### config.mk
export PLATFORM = asap7
export DESIGN_NAME = wb_master_engine_flat
export DESIGN_NICKNAME = d
export VERILOG_FILES = /design/src/rtl/wb_master_engine_if.sv /design/src/rtl/wb_master_engine.sv /design/src/flat_wrapper.sv
export SDC_FILE = /design/constraint.sdc
export NUM_CORES = 1
export LEC_CHECK = 0
export ABC_AREA = 1
export BUFFER_PORTS_ARGS = -buffer_cell BUFx2_ASAP7_75t_R
export CORE_MARGIN = 1
export CORE_UTILIZATION = 47
export CORNER = TC
export CTS_BUF_LIST = BUFx4_ASAP7_75t_R BUFx8_ASAP7_75t_R
export CTS_CLUSTER_DIAMETER = 10
export DETAILED_ROUTE_END_ITERATION = 10
export GPL_ROUTABILITY_DRIVEN = 0
export PLACE_DENSITY = 0.77
export SLEW_MARGIN = 20
export SYNTH_ARGS = -nofsm -noshare
export SYNTH_HDL_FRONTEND = slang
export SYNTH_SLANG_ARGS = --single-unit
### constraint.sdc
# times in ps, capacitances in fF
create_clock -name CLK_I -period 252 [get_ports CLK_I]
set_input_delay 12.6 -clock CLK_I [delete_from_list [all_inputs] [get_ports CLK_I]]
set_output_delay 12.6 -clock CLK_I [all_outputs]
set_load 3 [all_outputs]
### src/rtl/wb_master_engine_if.sv
// Command/response handshake plus Wishbone classic bus for wb_master_engine.
// The master modport is the engine side; the slave modport is the surrounding system.
interface wb_master_engine_if #(
    parameter int AW = 32,
    parameter int DW = 32
);
    logic          cmd_valid;
    logic          cmd_ready;
    logic          cmd_we;
    logic [AW-1:0] cmd_addr;
    logic [DW-1:0] cmd_wdata;
    logic          rsp_valid;
    logic          rsp_ready;
    logic [DW-1:0] rsp_rdata;
    logic          rsp_err;
    logic [AW-1:0] ADR_O;
    logic [DW-1:0] DAT_O;
    logic [DW-1:0] DAT_I;
    logic          WE_O;
    logic          STB_O;
    logic          CYC_O;
    logic          ACK_I;

    modport master (
        input  cmd_valid, cmd_we, cmd_addr, cmd_wdata, rsp_ready, DAT_I, ACK_I,
        output cmd_ready, rsp_valid, rsp_rdata, rsp_err, ADR_O, DAT_O, WE_O, STB_O, CYC_O
    );

    modport slave (
        output cmd_valid, cmd_we, cmd_addr, cmd_wdata, rsp_ready, DAT_I, ACK_I,
        input  cmd_ready, rsp_valid, rsp_rdata, rsp_err, ADR_O, DAT_O, WE_O, STB_O, CYC_O
    );
endinterface

### src/rtl/wb_master_engine.sv
// Wishbone classic single-transfer initiator: one CYC/STB cycle per command,
// returning read data or a timeout error when ACK never arrives.
//
// state  | meaning
// IDLE   | waiting for a command; one forced idle cycle after each transfer
// BUS    | CYC/STB asserted, waiting for ACK or timeout
// RESP   | response presented, waiting for rsp_ready
module wb_master_engine #(
    parameter int AW          = 32,
    parameter int DW          = 32,
    parameter int TIMEOUT_CYC = 64
) (
    input  logic               CLK_I,
    input  logic               RST_I,
    wb_master_engine_if.master bus
);
    localparam int CW = $clog2(TIMEOUT_CYC) + 1;
    localparam logic [CW-1:0] CNT_TERM = CW'(TIMEOUT_CYC - 1);
    localparam logic [CW-1:0] CNT_MAX  = '1;

    localparam logic [1:0] S_IDLE = 2'd0;
    localparam logic [1:0] S_BUS  = 2'd1;
    localparam logic [1:0] S_RESP = 2'd2;

    logic [1:0]    state;
    logic [CW-1:0] cnt;
    logic          gap;
    logic [AW-1:0] adr;
    logic [DW-1:0] dat;
    logic          we;
    logic          stb;
    logic          rsp_valid;
    logic          rsp_err;
    logic [DW-1:0] rsp_rdata;

    assign bus.cmd_ready = (state == S_IDLE) && !gap;
    assign bus.ADR_O     = adr;
    assign bus.DAT_O     = dat;
    assign bus.WE_O      = we;
    assign bus.STB_O     = stb;
    assign bus.CYC_O     = stb;
    assign bus.rsp_valid = rsp_valid;
    assign bus.rsp_err   = rsp_err;
    assign bus.rsp_rdata = rsp_rdata;

    always_ff @(posedge CLK_I) begin
        if (RST_I) begin
            state     <= S_IDLE;
            cnt       <= '0;
            gap       <= 1'b0;
            adr       <= '0;
            dat       <= '0;
            we        <= 1'b0;
            stb       <= 1'b0;
            rsp_valid <= 1'b0;
            rsp_err   <= 1'b0;
            rsp_rdata <= '0;
        end else begin
            case (state)
                S_IDLE: begin
                    if (gap) begin
                        gap <= 1'b0;
                    end else if (bus.cmd_valid) begin
                        adr   <= bus.cmd_addr;
                        dat   <= bus.cmd_wdata;
                        we    <= bus.cmd_we;
                        stb   <= 1'b1;
                        cnt   <= '0;
                        state <= S_BUS;
                    end
                end
                S_BUS: begin
                    // ACK takes priority over a timeout landing on the same edge
                    if (bus.ACK_I) begin
                        stb       <= 1'b0;
                        rsp_rdata <= we ? '0 : bus.DAT_I;
                        rsp_err   <= 1'b0;
                        rsp_valid <= 1'b1;
                        state     <= S_RESP;
                    end else if (cnt == CNT_TERM) begin
                        stb       <= 1'b0;
                        rsp_rdata <= '0;
                        rsp_err   <= 1'b1;
                        rsp_valid <= 1'b1;
                        state     <= S_RESP;
                    end else if (cnt != CNT_MAX) begin
                        cnt <= cnt + 1'b1;
                    end
                end
                S_RESP: begin
                    if (bus.rsp_ready) begin
                        rsp_valid <= 1'b0;
                        gap       <= 1'b1;
                        cnt       <= '0;
                        state     <= S_IDLE;
                    end
                end
                default: begin
                    state <= S_IDLE;
                    stb   <= 1'b0;
                end
            endcase
        end
    end
endmodule

### src/flat_wrapper.sv
// flat-port wrapper written by rule: the top's interface ports become plain ports
module wb_master_engine_flat 
#(
    parameter int AW          = 32,
    parameter int DW          = 32,
    parameter int TIMEOUT_CYC = 64
)
  (CLK_I, RST_I, bus_cmd_valid, bus_cmd_we, bus_cmd_addr, bus_cmd_wdata, bus_rsp_ready, bus_DAT_I, bus_ACK_I, bus_cmd_ready, bus_rsp_valid, bus_rsp_rdata, bus_rsp_err, bus_ADR_O, bus_DAT_O, bus_WE_O, bus_STB_O, bus_CYC_O);
  wb_master_engine_if #(.AW(AW), .DW(DW)) bus_i ();
  input  logic CLK_I;
  input  logic RST_I;
  input wire logic [$bits(bus_i.cmd_valid)-1:0] bus_cmd_valid;
  input wire logic [$bits(bus_i.cmd_we)-1:0] bus_cmd_we;
  input wire logic [$bits(bus_i.cmd_addr)-1:0] bus_cmd_addr;
  input wire logic [$bits(bus_i.cmd_wdata)-1:0] bus_cmd_wdata;
  input wire logic [$bits(bus_i.rsp_ready)-1:0] bus_rsp_ready;
  input wire logic [$bits(bus_i.DAT_I)-1:0] bus_DAT_I;
  input wire logic [$bits(bus_i.ACK_I)-1:0] bus_ACK_I;
  output wire logic [$bits(bus_i.cmd_ready)-1:0] bus_cmd_ready;
  output wire logic [$bits(bus_i.rsp_valid)-1:0] bus_rsp_valid;
  output wire logic [$bits(bus_i.rsp_rdata)-1:0] bus_rsp_rdata;
  output wire logic [$bits(bus_i.rsp_err)-1:0] bus_rsp_err;
  output wire logic [$bits(bus_i.ADR_O)-1:0] bus_ADR_O;
  output wire logic [$bits(bus_i.DAT_O)-1:0] bus_DAT_O;
  output wire logic [$bits(bus_i.WE_O)-1:0] bus_WE_O;
  output wire logic [$bits(bus_i.STB_O)-1:0] bus_STB_O;
  output wire logic [$bits(bus_i.CYC_O)-1:0] bus_CYC_O;
  assign bus_i.cmd_valid = bus_cmd_valid;
  assign bus_i.cmd_we = bus_cmd_we;
  assign bus_i.cmd_addr = bus_cmd_addr;
  assign bus_i.cmd_wdata = bus_cmd_wdata;
  assign bus_i.rsp_ready = bus_rsp_ready;
  assign bus_i.DAT_I = bus_DAT_I;
  assign bus_i.ACK_I = bus_ACK_I;
  assign bus_cmd_ready = bus_i.cmd_ready;
  assign bus_rsp_valid = bus_i.rsp_valid;
  assign bus_rsp_rdata = bus_i.rsp_rdata;
  assign bus_rsp_err = bus_i.rsp_err;
  assign bus_ADR_O = bus_i.ADR_O;
  assign bus_DAT_O = bus_i.DAT_O;
  assign bus_WE_O = bus_i.WE_O;
  assign bus_STB_O = bus_i.STB_O;
  assign bus_CYC_O = bus_i.CYC_O;
  wb_master_engine #(.AW(AW), .DW(DW), .TIMEOUT_CYC(TIMEOUT_CYC)) u_core (.CLK_I(CLK_I), .RST_I(RST_I), .bus(bus_i));
endmodule
==> results of run 1 <==
[registers in the layout, summed over array words and instances (netlist names)]
| signal | flops |
|---|---|
| u_core.bus.CYC_O | 1 |
| u_core.bus.WE_O | 1 |
| u_core.bus.rsp_valid | 1 |
| u_core.state | 2 |
| u_core.bus.DAT_O | 32 |
| u_core.bus.ADR_O | 32 |
| u_core.bus.rsp_err | 1 |
| u_core.bus.rsp_rdata | 32 |
| u_core.cnt | 7 |
| u_core.gap | 1 |
[worst max path at each step]
stage               depth (start not counted)                               endpoint  slack, ps                         start
detailed placement                          7  u_core.bus.rsp_rdata[25]$_SDFFE_PP0P_          2  u_core.state[1]$_SDFFE_PP0P_
floorplan                                   9  u_core.bus.rsp_rdata[17]$_SDFFE_PP0P_        -12    u_core.cnt[0]$_SDFFE_PP0P_
finish                                      6      u_core.bus.ADR_O[20]$_SDFFE_PP0P_          3  u_core.state[1]$_SDFFE_PP0P_
global route                                6       u_core.bus.ADR_O[2]$_SDFFE_PP0P_         -1  u_core.state[1]$_SDFFE_PP0P_
global placement                            8  u_core.bus.rsp_rdata[22]$_SDFFE_PP0P_          8    u_core.cnt[1]$_SDFFE_PP0P_
CTS                                         7  u_core.bus.rsp_rdata[29]$_SDFFE_PP0P_          2  u_core.state[1]$_SDFFE_PP0P_
[power by group]
group          switching, µW  internal [µW]  leakage [µW]  total [µW]
Clock                    173           81.5       0.00168         254
Sequential              16.0            573        0.0247         589
Combinational            186            189        0.0720         375
Total                    374            844        0.0984        1220
[routing by layer]
metal	wire (µm)	track usage	vias to the layer above
M5	137	0.0554	0
M7	0	0	-
M4	181	0.0257	142
M2	654	0.230	3351
M3	932	0.221	456
M6	0	0	0
M1	-	-	2641
[cell families after synthesis]
| group | Yosys count | share of synthesized area |
|---|---|---|
| and+or+nand+nor | 68 | 0.105 |
| DFF | 110 | 0.441 |
| AOI/OAI and AO/OA | 229 | 0.319 |
| buffers and inverters | 186 | 0.134 |
[through the flow]
step / cell area (µm²) / utilization / setup TNS [ps]
after CTS: 104 / 0.691 / 0
after detailed placement: 89.4 / 0.595 / 0
after global routing: 106 / 0.704 / -2.69
final: 106 / 0.704 / 0
after floorplan: 72.7 / - / -289
after global placement: 89.4 / 0.595 / 0
[layout make-up]
type / instances / share of cell area
Timing Repair Buffer: 429 / 0.305
Inverter: 147 / 0.0612
Multi-Input combinational cell: 297 / 0.292
Tap cell: 90 / 0.0248
Clock inverter: 6 / 0.00428
Clock buffer: 10 / 0.00965
Sequential cell: 110 / 0.303
[cell usage in the layout, fill, tap and decap left out, types with 2 or more instances in the layout]
| cell | Yosys | final |
|---|---|---|
| INVx1 | 146 | 144 |
| BUFx10 | 0 | 2 |
| OAI21x1 | 10 | 10 |
| INVx2 | 1 | 5 |
| DFFHQNx1 | 110 | 110 |
| NOR2x2 | 15 | 15 |
| BUFx2 | 29 | 401 |
| BUFx3 | 6 | 21 |
| BUFx4 | 0 | 10 |
| NAND2x2 | 2 | 2 |
| OA21x2 | 167 | 167 |
| NAND2x1 | 8 | 8 |
| AND2x2 | 3 | 3 |
| AOI21x1 | 14 | 14 |
| BUFx6f | 2 | 5 |
| AO21x1 | 37 | 37 |
| NAND3x1 | 9 | 9 |
| INVx4 | 0 | 3 |
| AND3x1 | 3 | 3 |
| NOR2x1 | 27 | 27 |
[cells in the mapped netlist (2+ instances only)]
master and count:
INVx1 146, OAI21x1 10, BUFx3 6, AND2x2 3, AOI21x1 14, OA21x2 167
NAND2x1 8, BUFx6f 2, AO21x1 37, NAND3x1 9, NOR2x1 27, DFFHQNx1 110
NAND2x2 2, BUFx2 29, NOR2x2 15, AND3x1 3
[worst reg2reg max path: cells and delay by family, from the launching register on]
family,cells,stage delay [ps]
simple gates,2,48
flops,1,63
compound gates,2,62
buf+inv,2,65
[timing repair]
| item | CTS | global route |
|---|---|---|
| hold buffers | 178 | 20 |
| endpoints found under the setup margin | 0 | 30 |
| setup buffers | 0 | 3 |
| endpoints found under the hold margin | 102 | 11 |
| gates resized for setup | 0 | 2 |
==> impl_metrics.py, run 1 <==
metrics = {
    "global_route": {
        "grt_pass1_wl_um": 2980,
        "grt_max_degree": 42,
        "track_usage": 0.109,
        "grt_pass1_vias": 6403,
        "grt_overflow": 0,
    },
    "hold_path": {
        "worstHoldStart": "bus_rsp_ready",
        "whs_endpoint": "u_core.bus.rsp_valid$_SDFFE_PP0P_",
        "hold_depth": 5,
        "hold_path_class": "in2reg",
    },
    "timing": {
        "maxSlewViolCount": 0,
        "postLayoutSetupSlackWorst_ps": 2.79,
        "fin_crit_ps": 249,
        "max_freq_mhz": 4010,
        "slew_headroom": 0.556,
        "finClkSkew_ps": 4.49,
        "setup_viol": 0,
        "hold_ws_ps": 4.47,
        "rsz0062_at_grt": "true",
        "hold_viol_final": 0,
        "max_slew.worst_pin.slew_ps": 142,
        "fin_crit_sh": 0.989,
    },
    "layout": {
        "final_nets": 1096,
        "multi_input_area_um2": 30.9,
        "drive_above_1_share": 0.637,
        "regArea_um2": 32.1,
        "fill_cells": 661,
        "finalNonFillerCells": 1089,
        "antenna_cells": 0,
        "synthToLayoutAreaGrowth_pct": 45.4,
    },
    "worst_setup_path": {
        "endpoint_kind": "flop",
        "arrival_ps": 304,
        "reg2reg_slack_ps": 3,
        "cpMaxStageDelayCell": "DFFHQNx1",
        "required_ps": 307,
        "reg2reg_depth": 6,
        "rr_startpoint": "u_core.state[1]$_SDFFE_PP0P_",
        "cpMostUsedCell": "OA21x2",
        "crit_type": "reg2reg",
        "start_kind": "flop",
        "critPathBufInv": 2,
        "slowest_delay_ps": 63,
        "crit_fanout": 37,
        "worstPathCellList": "BUFx3 > AND3x1 > NAND2x1 > BUFx10 > OA21x2 > OA21x2",
        "r2r-end": "u_core.bus.ADR_O[20]$_SDFFE_PP0P_",
        "crit_family": "buffers and inverters",
    },
    "power_and_ir_drop": {
        "power.total_uw": 1220,
        "total_leakage_power_uw": 0.0984,
        "p_per_area_mw_per_mm2": 11500,
        "ir_worst_vdd_mv": 3.55,
    },
    "placement": {
        "dp_hpwl_um": 1190,
        "place_ws_ps": 2.38,
        "port_buffers": 203,
        "dp_cells": 872,
    },
    "clocking": {
        "cts_sinks": 110,
        "htree_levels": 3,
        "insertion_delay_ps": 67,
        "path_clk_slew_ps": 32,
        "root_buffer": "BUFx4",
        "clk_path_buf_depth": 2,
        "cts_buffers": 9,
        "cts_tree": "built",
    },
    "yosys": {
        "synth_area_leaders": "DFFHQNx1, OA21x2, INVx1",
        "synth.distinct_cells": 21,
        "async_flop_share": 0,
        "synth_top_cell_by_area": "DFFHQNx1",
        "yosysTopAreaCellShare": 0.441,
        "syn-num-nets": 695,
        "ys_warn_count": 1,
        "netlist_area_um2": 72.7,
        "syn_inst": 593,
        "synth_seq_area_share": 0.441,
        "synth-seq-cells": 110,
        "avgSynthCellArea_um2": 0.123,
        "synth-main-ff-cell": "DFFHQNx1",
    },
    "detailed_routing": {
        "totalWireLength_um": 1910,
        "dr_total_vias": 6590,
        "vias_per_cell": 6.05,
        "dr.pass1.iters": 4,
        "wl_per_cell_um": 1.75,
        "drt_iter0_markers": 90,
        "ant_nets": 0,
        "drc": 0,
    },
    "die": {
        "io_pins": 204,
        "initial_core_util": 0.484,
        "die_w_um": 14.4,
        "num_rows": 45,
        "dieArea_um2": 208,
        "die_h_um": 14.4,
        "coreArea_um2": 150,
    },
    "outcome": {
        "outcome": "completed",
    },
    "run": {
        "maxCapViolCount": 0,
    },
}
Note: power is estimated with default switching activity, not from simulation.
==> run 2: changes to the inputs <==
CORE_UTILIZATION = 30   (was 47)
PLACE_DENSITY = 0.54   (was 0.77)
SETUP_SLACK_MARGIN = 20.0   (was not set)
==> run 2 against run 1 <==
Critical endpoint is now u_core.bus.rsp_rdata[29]$_SDFFE_PP0P_; clock skew rose by 0.55 ps; critical path depth is 1 higher; global-route usage down 3.6 points; utilization is 25 points lower; register-to-register slack improved by 14 ps; die area rose by 48%.
==> impl_metrics.py, run 2 (synthesis results as in run 1) <==
metrics = {
    "timing": {
        "fin_crit_ps": 236,
        "finClkSkew_ps": 5.04,
        "tns_ps": 0,
        "max_slew.worst_pin.slew_ps": 140,
        "rsz0062_at_grt": "true",
        "maxSlewViolCount": 0,
        "slew_headroom": 0.561,
        "max_freq_mhz": 4240,
        "fin_crit_sh": 0.935,
        "setup_viol": 0,
        "hold_viol_final": 0,
    },
    "die": {
        "num_rows": 57,
        "io_pins": 204,
        "die_w_um": 17.6,
        "die_h_um": 17.6,
        "coreArea_um2": 239,
        "initial_core_util": 0.305,
        "dieArea_um2": 309,
    },
    "detailed_routing": {
        "totalWireLength_um": 1880,
        "dr.pass1.iters": 3,
        "drt_iter0_markers": 84,
        "wl_per_cell_um": 1.66,
        "dr_total_vias": 6357,
        "vias_per_cell": 5.64,
        "ant_nets": 0,
        "dr_wl_m4_um": 172,
        "drc": 0,
        "wl_m2_um": 765,
        "m3_length_um": 837,
    },
    "layout": {
        "antenna_cells": 0,
        "synthToLayoutAreaGrowth_pct": 49.6,
        "final_cell_mix": "BUFx2, OA21x2, INVx1",
        "final_common_cell": "BUFx2",
        "stdcell_area_um2": 109,
        "drive_above_1_share": 0.646,
        "final_nets": 1111,
    },
    "run": {
        "maxCapViolCount": 0,
    },
    "clocking": {
        "htree_levels": 3,
        "insertion_delay_ps": 69,
        "cts_buffers": 9,
        "cts_sinks": 110,
        "cts_tree": "built",
        "clk_path_buf_depth": 2,
        "path_clk_slew_ps": 33,
        "root_buffer": "BUFx4",
    },
    "power_and_ir_drop": {
        "total_leakage_power_uw": 0.103,
        "p_comb_frac": 0.305,
        "p_per_area_mw_per_mm2": 11500,
        "seqPwrFrac": 0.469,
        "ir_worst_vdd_mv": 3.19,
        "switching_share": 0.311,
        "p_int_uw": 865,
        "power_switching_uw": 391,
        "clockPowerShare": 0.227,
    },
    "worst_setup_path": {
        "crit_fanout": 27,
        "crit_type": "reg2reg",
        "endpoint_kind": "flop",
        "arrival_ps": 293,
        "required_ps": 309,
        "reg2reg_slack_ps": 16,
        "start_kind": "flop",
    },
    "global_route": {
        "grt_max_degree": 67,
        "grt_pass1_wl_um": 2910,
        "track_usage": 0.0730,
        "grt_pass1_vias": 6244,
        "grt_overflow": 0,
    },
    "placement": {
        "dp_hpwl_um": 1240,
        "port_buffers": 203,
        "dpl_cell_area_um2": 90.9,
    },
    "hold_path": {
        "hold_path_class": "in2reg",
    },
    "outcome": {
        "outcome": "completed",
    },
}
-- run 2: critical path, stage by stage, from the launching register on --
cell and delay, ps:
DFFHQNx1 67, NOR2x2 22, NAND2x2 13, OAI21x1 22, NAND2x2 18, BUFx10 35, AO21x1 32, NOR2x2 11
-- run 2: what timing repair did --
action,in CTS,in global routing
cloned,0,2
hold buffers,185,16
setup buffers,6,2
hold endpoints to repair,102,10
gates resized for setup,6,12
setup endpoints to repair,101,101
pin swaps,4,3
-- run 2: cell type report --
class                      instances  area (µm²)
clock buffer                      10        1.09
timing repair buffer             444        34.1
fill                            1229         130
sequential                       110        32.1
multi-input combinational        297        30.9
clock inverter                     6       0.656
tap                              114        3.32
inverter                         147        6.52
-- run 2: power groups by stage --
stage / Clock [µW] / Combinational (µW) / Sequential, µW
floorplan: 0 / 225 / 610
detailed placement: 0 / 322 / 611
global route: 308 / 400 / 590
CTS: 293 / 374 / 588
global placement: 0 / 323 / 611
finish: 285 / 382 / 588
-- run 2: worst paths after layout --
kind | cells after the start | from | endpoint
hold / removal | 5 | bus_ACK_I | u_core.bus.rsp_err$_SDFFE_PP0P_
setup reg to reg | 7 | u_core.cnt[0]$_SDFFE_PP0P_ | u_core.bus.rsp_rdata[29]$_SDFFE_PP0P_
hold reg to reg | 2 | u_core.bus.DAT_O[16]$_SDFFE_PP0P_ | u_core.bus.DAT_O[16]$_SDFFE_PP0P_
setup / recovery | 7 | u_core.cnt[0]$_SDFFE_PP0P_ | u_core.bus.rsp_rdata[29]$_SDFFE_PP0P_
-- run 2: stage by stage --
stage / worst slack [ps] / util / instances / total power, µW / hold WS [ps]
6_report: 16.4 / 0.456 / 1128 / 1260 / 5.47
4_1_cts: 18.0 / 0.448 / 1108 / 1260 / -24.5
5_1_grt: 9.15 / 0.456 / 1128 / 1300 / 1.94
3_3_place_gp: 8.00 / 0.381 / 901 / 934 / 46.8
3_5_place_dp: 11.6 / 0.381 / 901 / 933 / 47.0
2_1_floorplan: -11.7 / - / 593 / 835 / 28.6
-- run 2: per-layer routing --
metal,vias to the layer above,GRT usage,share of wire
M7,-,0,0
M6,0,0,0
M5,2,0.0272,0.054
M4,116,0.0253,0.092
M3,347,0.139,0.45
M2,3221,0.166,0.41
M1,2671,-,-
==> run 3: changes to the inputs <==
CAP_MARGIN = 20   (was not set)
CTS_BUF_LIST = not set   (was BUFx4_ASAP7_75t_R BUFx8_ASAP7_75t_R)
SKIP_CTS_REPAIR_TIMING = 1   (was not set)
==> run 3 against run 2 <==
Count of clock-buffer cells in the layout up 1; sequential power about the same; setup slack worse by 0.21 ps; total power up 2.0%; the run now ends with hold timing unresolved.
==> impl_metrics.py, run 3 (synthesis results as in run 1) <==
metrics = {
    "power_and_ir_drop": {
        "clockPowerShare": 0.247,
        "power_switching_uw": 390,
        "switching_share": 0.304,
        "p_int_uw": 891,
        "ir_worst_vdd_mv": 3.28,
        "p_comb_frac": 0.294,
        "total_leakage_power_uw": 0.101,
        "seqPwrFrac": 0.459,
        "p_per_area_mw_per_mm2": 11900,
    },
    "layout": {
        "multi_input_area_um2": 31.0,
        "stdcell_area_um2": 107,
        "fill_cells": 1235,
        "antenna_cells": 0,
        "regArea_um2": 32.1,
        "final_nets": 1091,
        "post-route-util": 0.450,
        "final_cell_mix": "BUFx2, OA21x2, INVx1",
        "drive_above_1_share": 0.638,
        "synthToLayoutAreaGrowth_pct": 47.6,
        "final_common_cell": "BUFx2",
    },
    "clocking": {
        "htree_levels": 3,
        "insertion_delay_ps": 69,
        "cts_sinks": 110,
        "clk_path_buf_depth": 2,
        "cts_tree": "built",
        "path_clk_slew_ps": 33,
        "root_buffer": "BUFx4",
        "cts_buffers": 9,
    },
    "die": {
        "coreArea_um2": 239,
        "die_w_um": 17.6,
        "dieArea_um2": 309,
        "num_rows": 57,
        "io_pins": 204,
        "die_h_um": 17.6,
        "initial_core_util": 0.305,
    },
    "worst_setup_path": {
        "rr_startpoint": "u_core.state[0]$_SDFFE_PP0P_",
        "crit_type": "reg2reg",
        "r2r-end": "u_core.cnt[2]$_SDFFE_PP0P_",
        "crit_fanout": 7,
        "reg2reg_depth": 8,
        "start_kind": "flop",
        "arrival_ps": 290,
        "required_ps": 306,
        "endpoint_kind": "flop",
        "startpoint": "u_core.state[0]$_SDFFE_PP0P_",
        "crit_end": "u_core.cnt[2]$_SDFFE_PP0P_",
        "reg2reg_slack_ps": 16,
    },
    "detailed_routing": {
        "vias_per_cell": 5.73,
        "drc": 0,
        "ant_nets": 0,
        "drt_iter0_markers": 114,
        "wl_per_cell_um": 1.69,
        "totalWireLength_um": 1870,
        "dr_total_vias": 6346,
        "dr.pass1.iters": 3,
    },
    "timing": {
        "fin_crit_sh": 0.936,
        "rsz0062_at_grt": "true",
        "slew_headroom": 0.482,
        "hold_viol_final": 10,
        "tns_ps": 0,
        "setup_viol": 0,
        "max_freq_mhz": 4240,
        "hold_ws_ps": -22.8,
        "maxSlewViolCount": 0,
        "max_slew.worst_pin.slew_ps": 166,
        "finClkSkew_ps": 4.82,
        "fin_crit_ps": 236,
        "postLayoutSetupSlackWorst_ps": 16.1,
    },
    "outcome": {
        "violations": "hold timing",
        "outcome": "complete, but fails checks",
    },
    "global_route": {
        "grt_overflow": 0,
        "grt_max_degree": 67,
        "grt_pass1_vias": 5255,
        "track_usage": 0.0664,
        "grt_pass1_wl_um": 2600,
    },
    "placement": {
        "place_ws_ps": 11.6,
        "dp_hpwl_um": 1240,
        "port_buffers": 203,
        "dpl_cell_area_um2": 90.9,
    },
    "run": {
        "maxCapViolCount": 0,
    },
    "hold_path": {
        "hold_path_class": "in2reg",
        "worstHoldStart": "bus_DAT_I[29]",
    },
}
run 3: cell types whose count changed in the layout (fill, tap and decap cells not counted), sizes merged:
cell / before / now
BUF: 454 / 435
INV: 153 / 152
run 3: how the worst min path moves through the flow:
stage | endpoint | slack (ps) | cells after the start
global placement | u_core.bus.rsp_valid$_SDFFE_PP0P_ | 47 | 3
finish | u_core.bus.rsp_rdata[29]$_SDFFE_PP0P_ | -23 | 4
floorplan | u_core.bus.rsp_valid$_SDFFE_PP0P_ | 29 | 2
CTS | u_core.bus.rsp_valid$_SDFFE_PP0P_ | -32 | 3
detailed placement | u_core.bus.rsp_valid$_SDFFE_PP0P_ | 47 | 3
global route | u_core.bus.rsp_rdata[29]$_SDFFE_PP0P_ | -27 | 4
run 3: power groups by stage:
stage,combinational (µW),clock [µW],sequential (µW)
4_1_cts,323,325,588
3_3_place_gp,323,0,611
5_1_grt,393,340,590
2_1_floorplan,225,0,610
3_5_place_dp,322,0,611
6_report,376,316,588
run 3: layout make-up:
cell class,count,share of cell area
repair buffers,424,0.302
flip-flops and latches,110,0.299
multi-input cells,297,0.289
inverters,147,0.0605
well taps,114,0.0310
clock buffers,11,0.0137
clock inverters,5,0.00530
run 3: through the flow:
stage	cells	hold slack [ps]	total power, µW
after floorplan	593	28.6	835
after global placement	901	46.8	934
after detailed placement	901	47.0	933
after CTS	917	-32.4	1240
after global routing	1108	-27.0	1320
final	1108	-22.8	1280
run 3: critical path, cell delays in order, from the launching register on:
cell	delay [ps]
DFFHQNx1	67
INVx1	21
NOR2x1	21
NAND2x1	24
NAND2x1	18
AOI21x1	17
BUFx6f	25
NAND3x1	13
AOI21x1	12
run 3: layer usage:
layer,share of wire,wire length [µm],track usage,vias to the layer above
M1,-,-,-,2631
M2,0.40,755,0.155,3248
M3,0.44,821,0.116,346
M4,0.097,181,0.0285,119
M5,0.058,108,0.0284,2
M6,0,0,0,0
M7,0,0,0,-
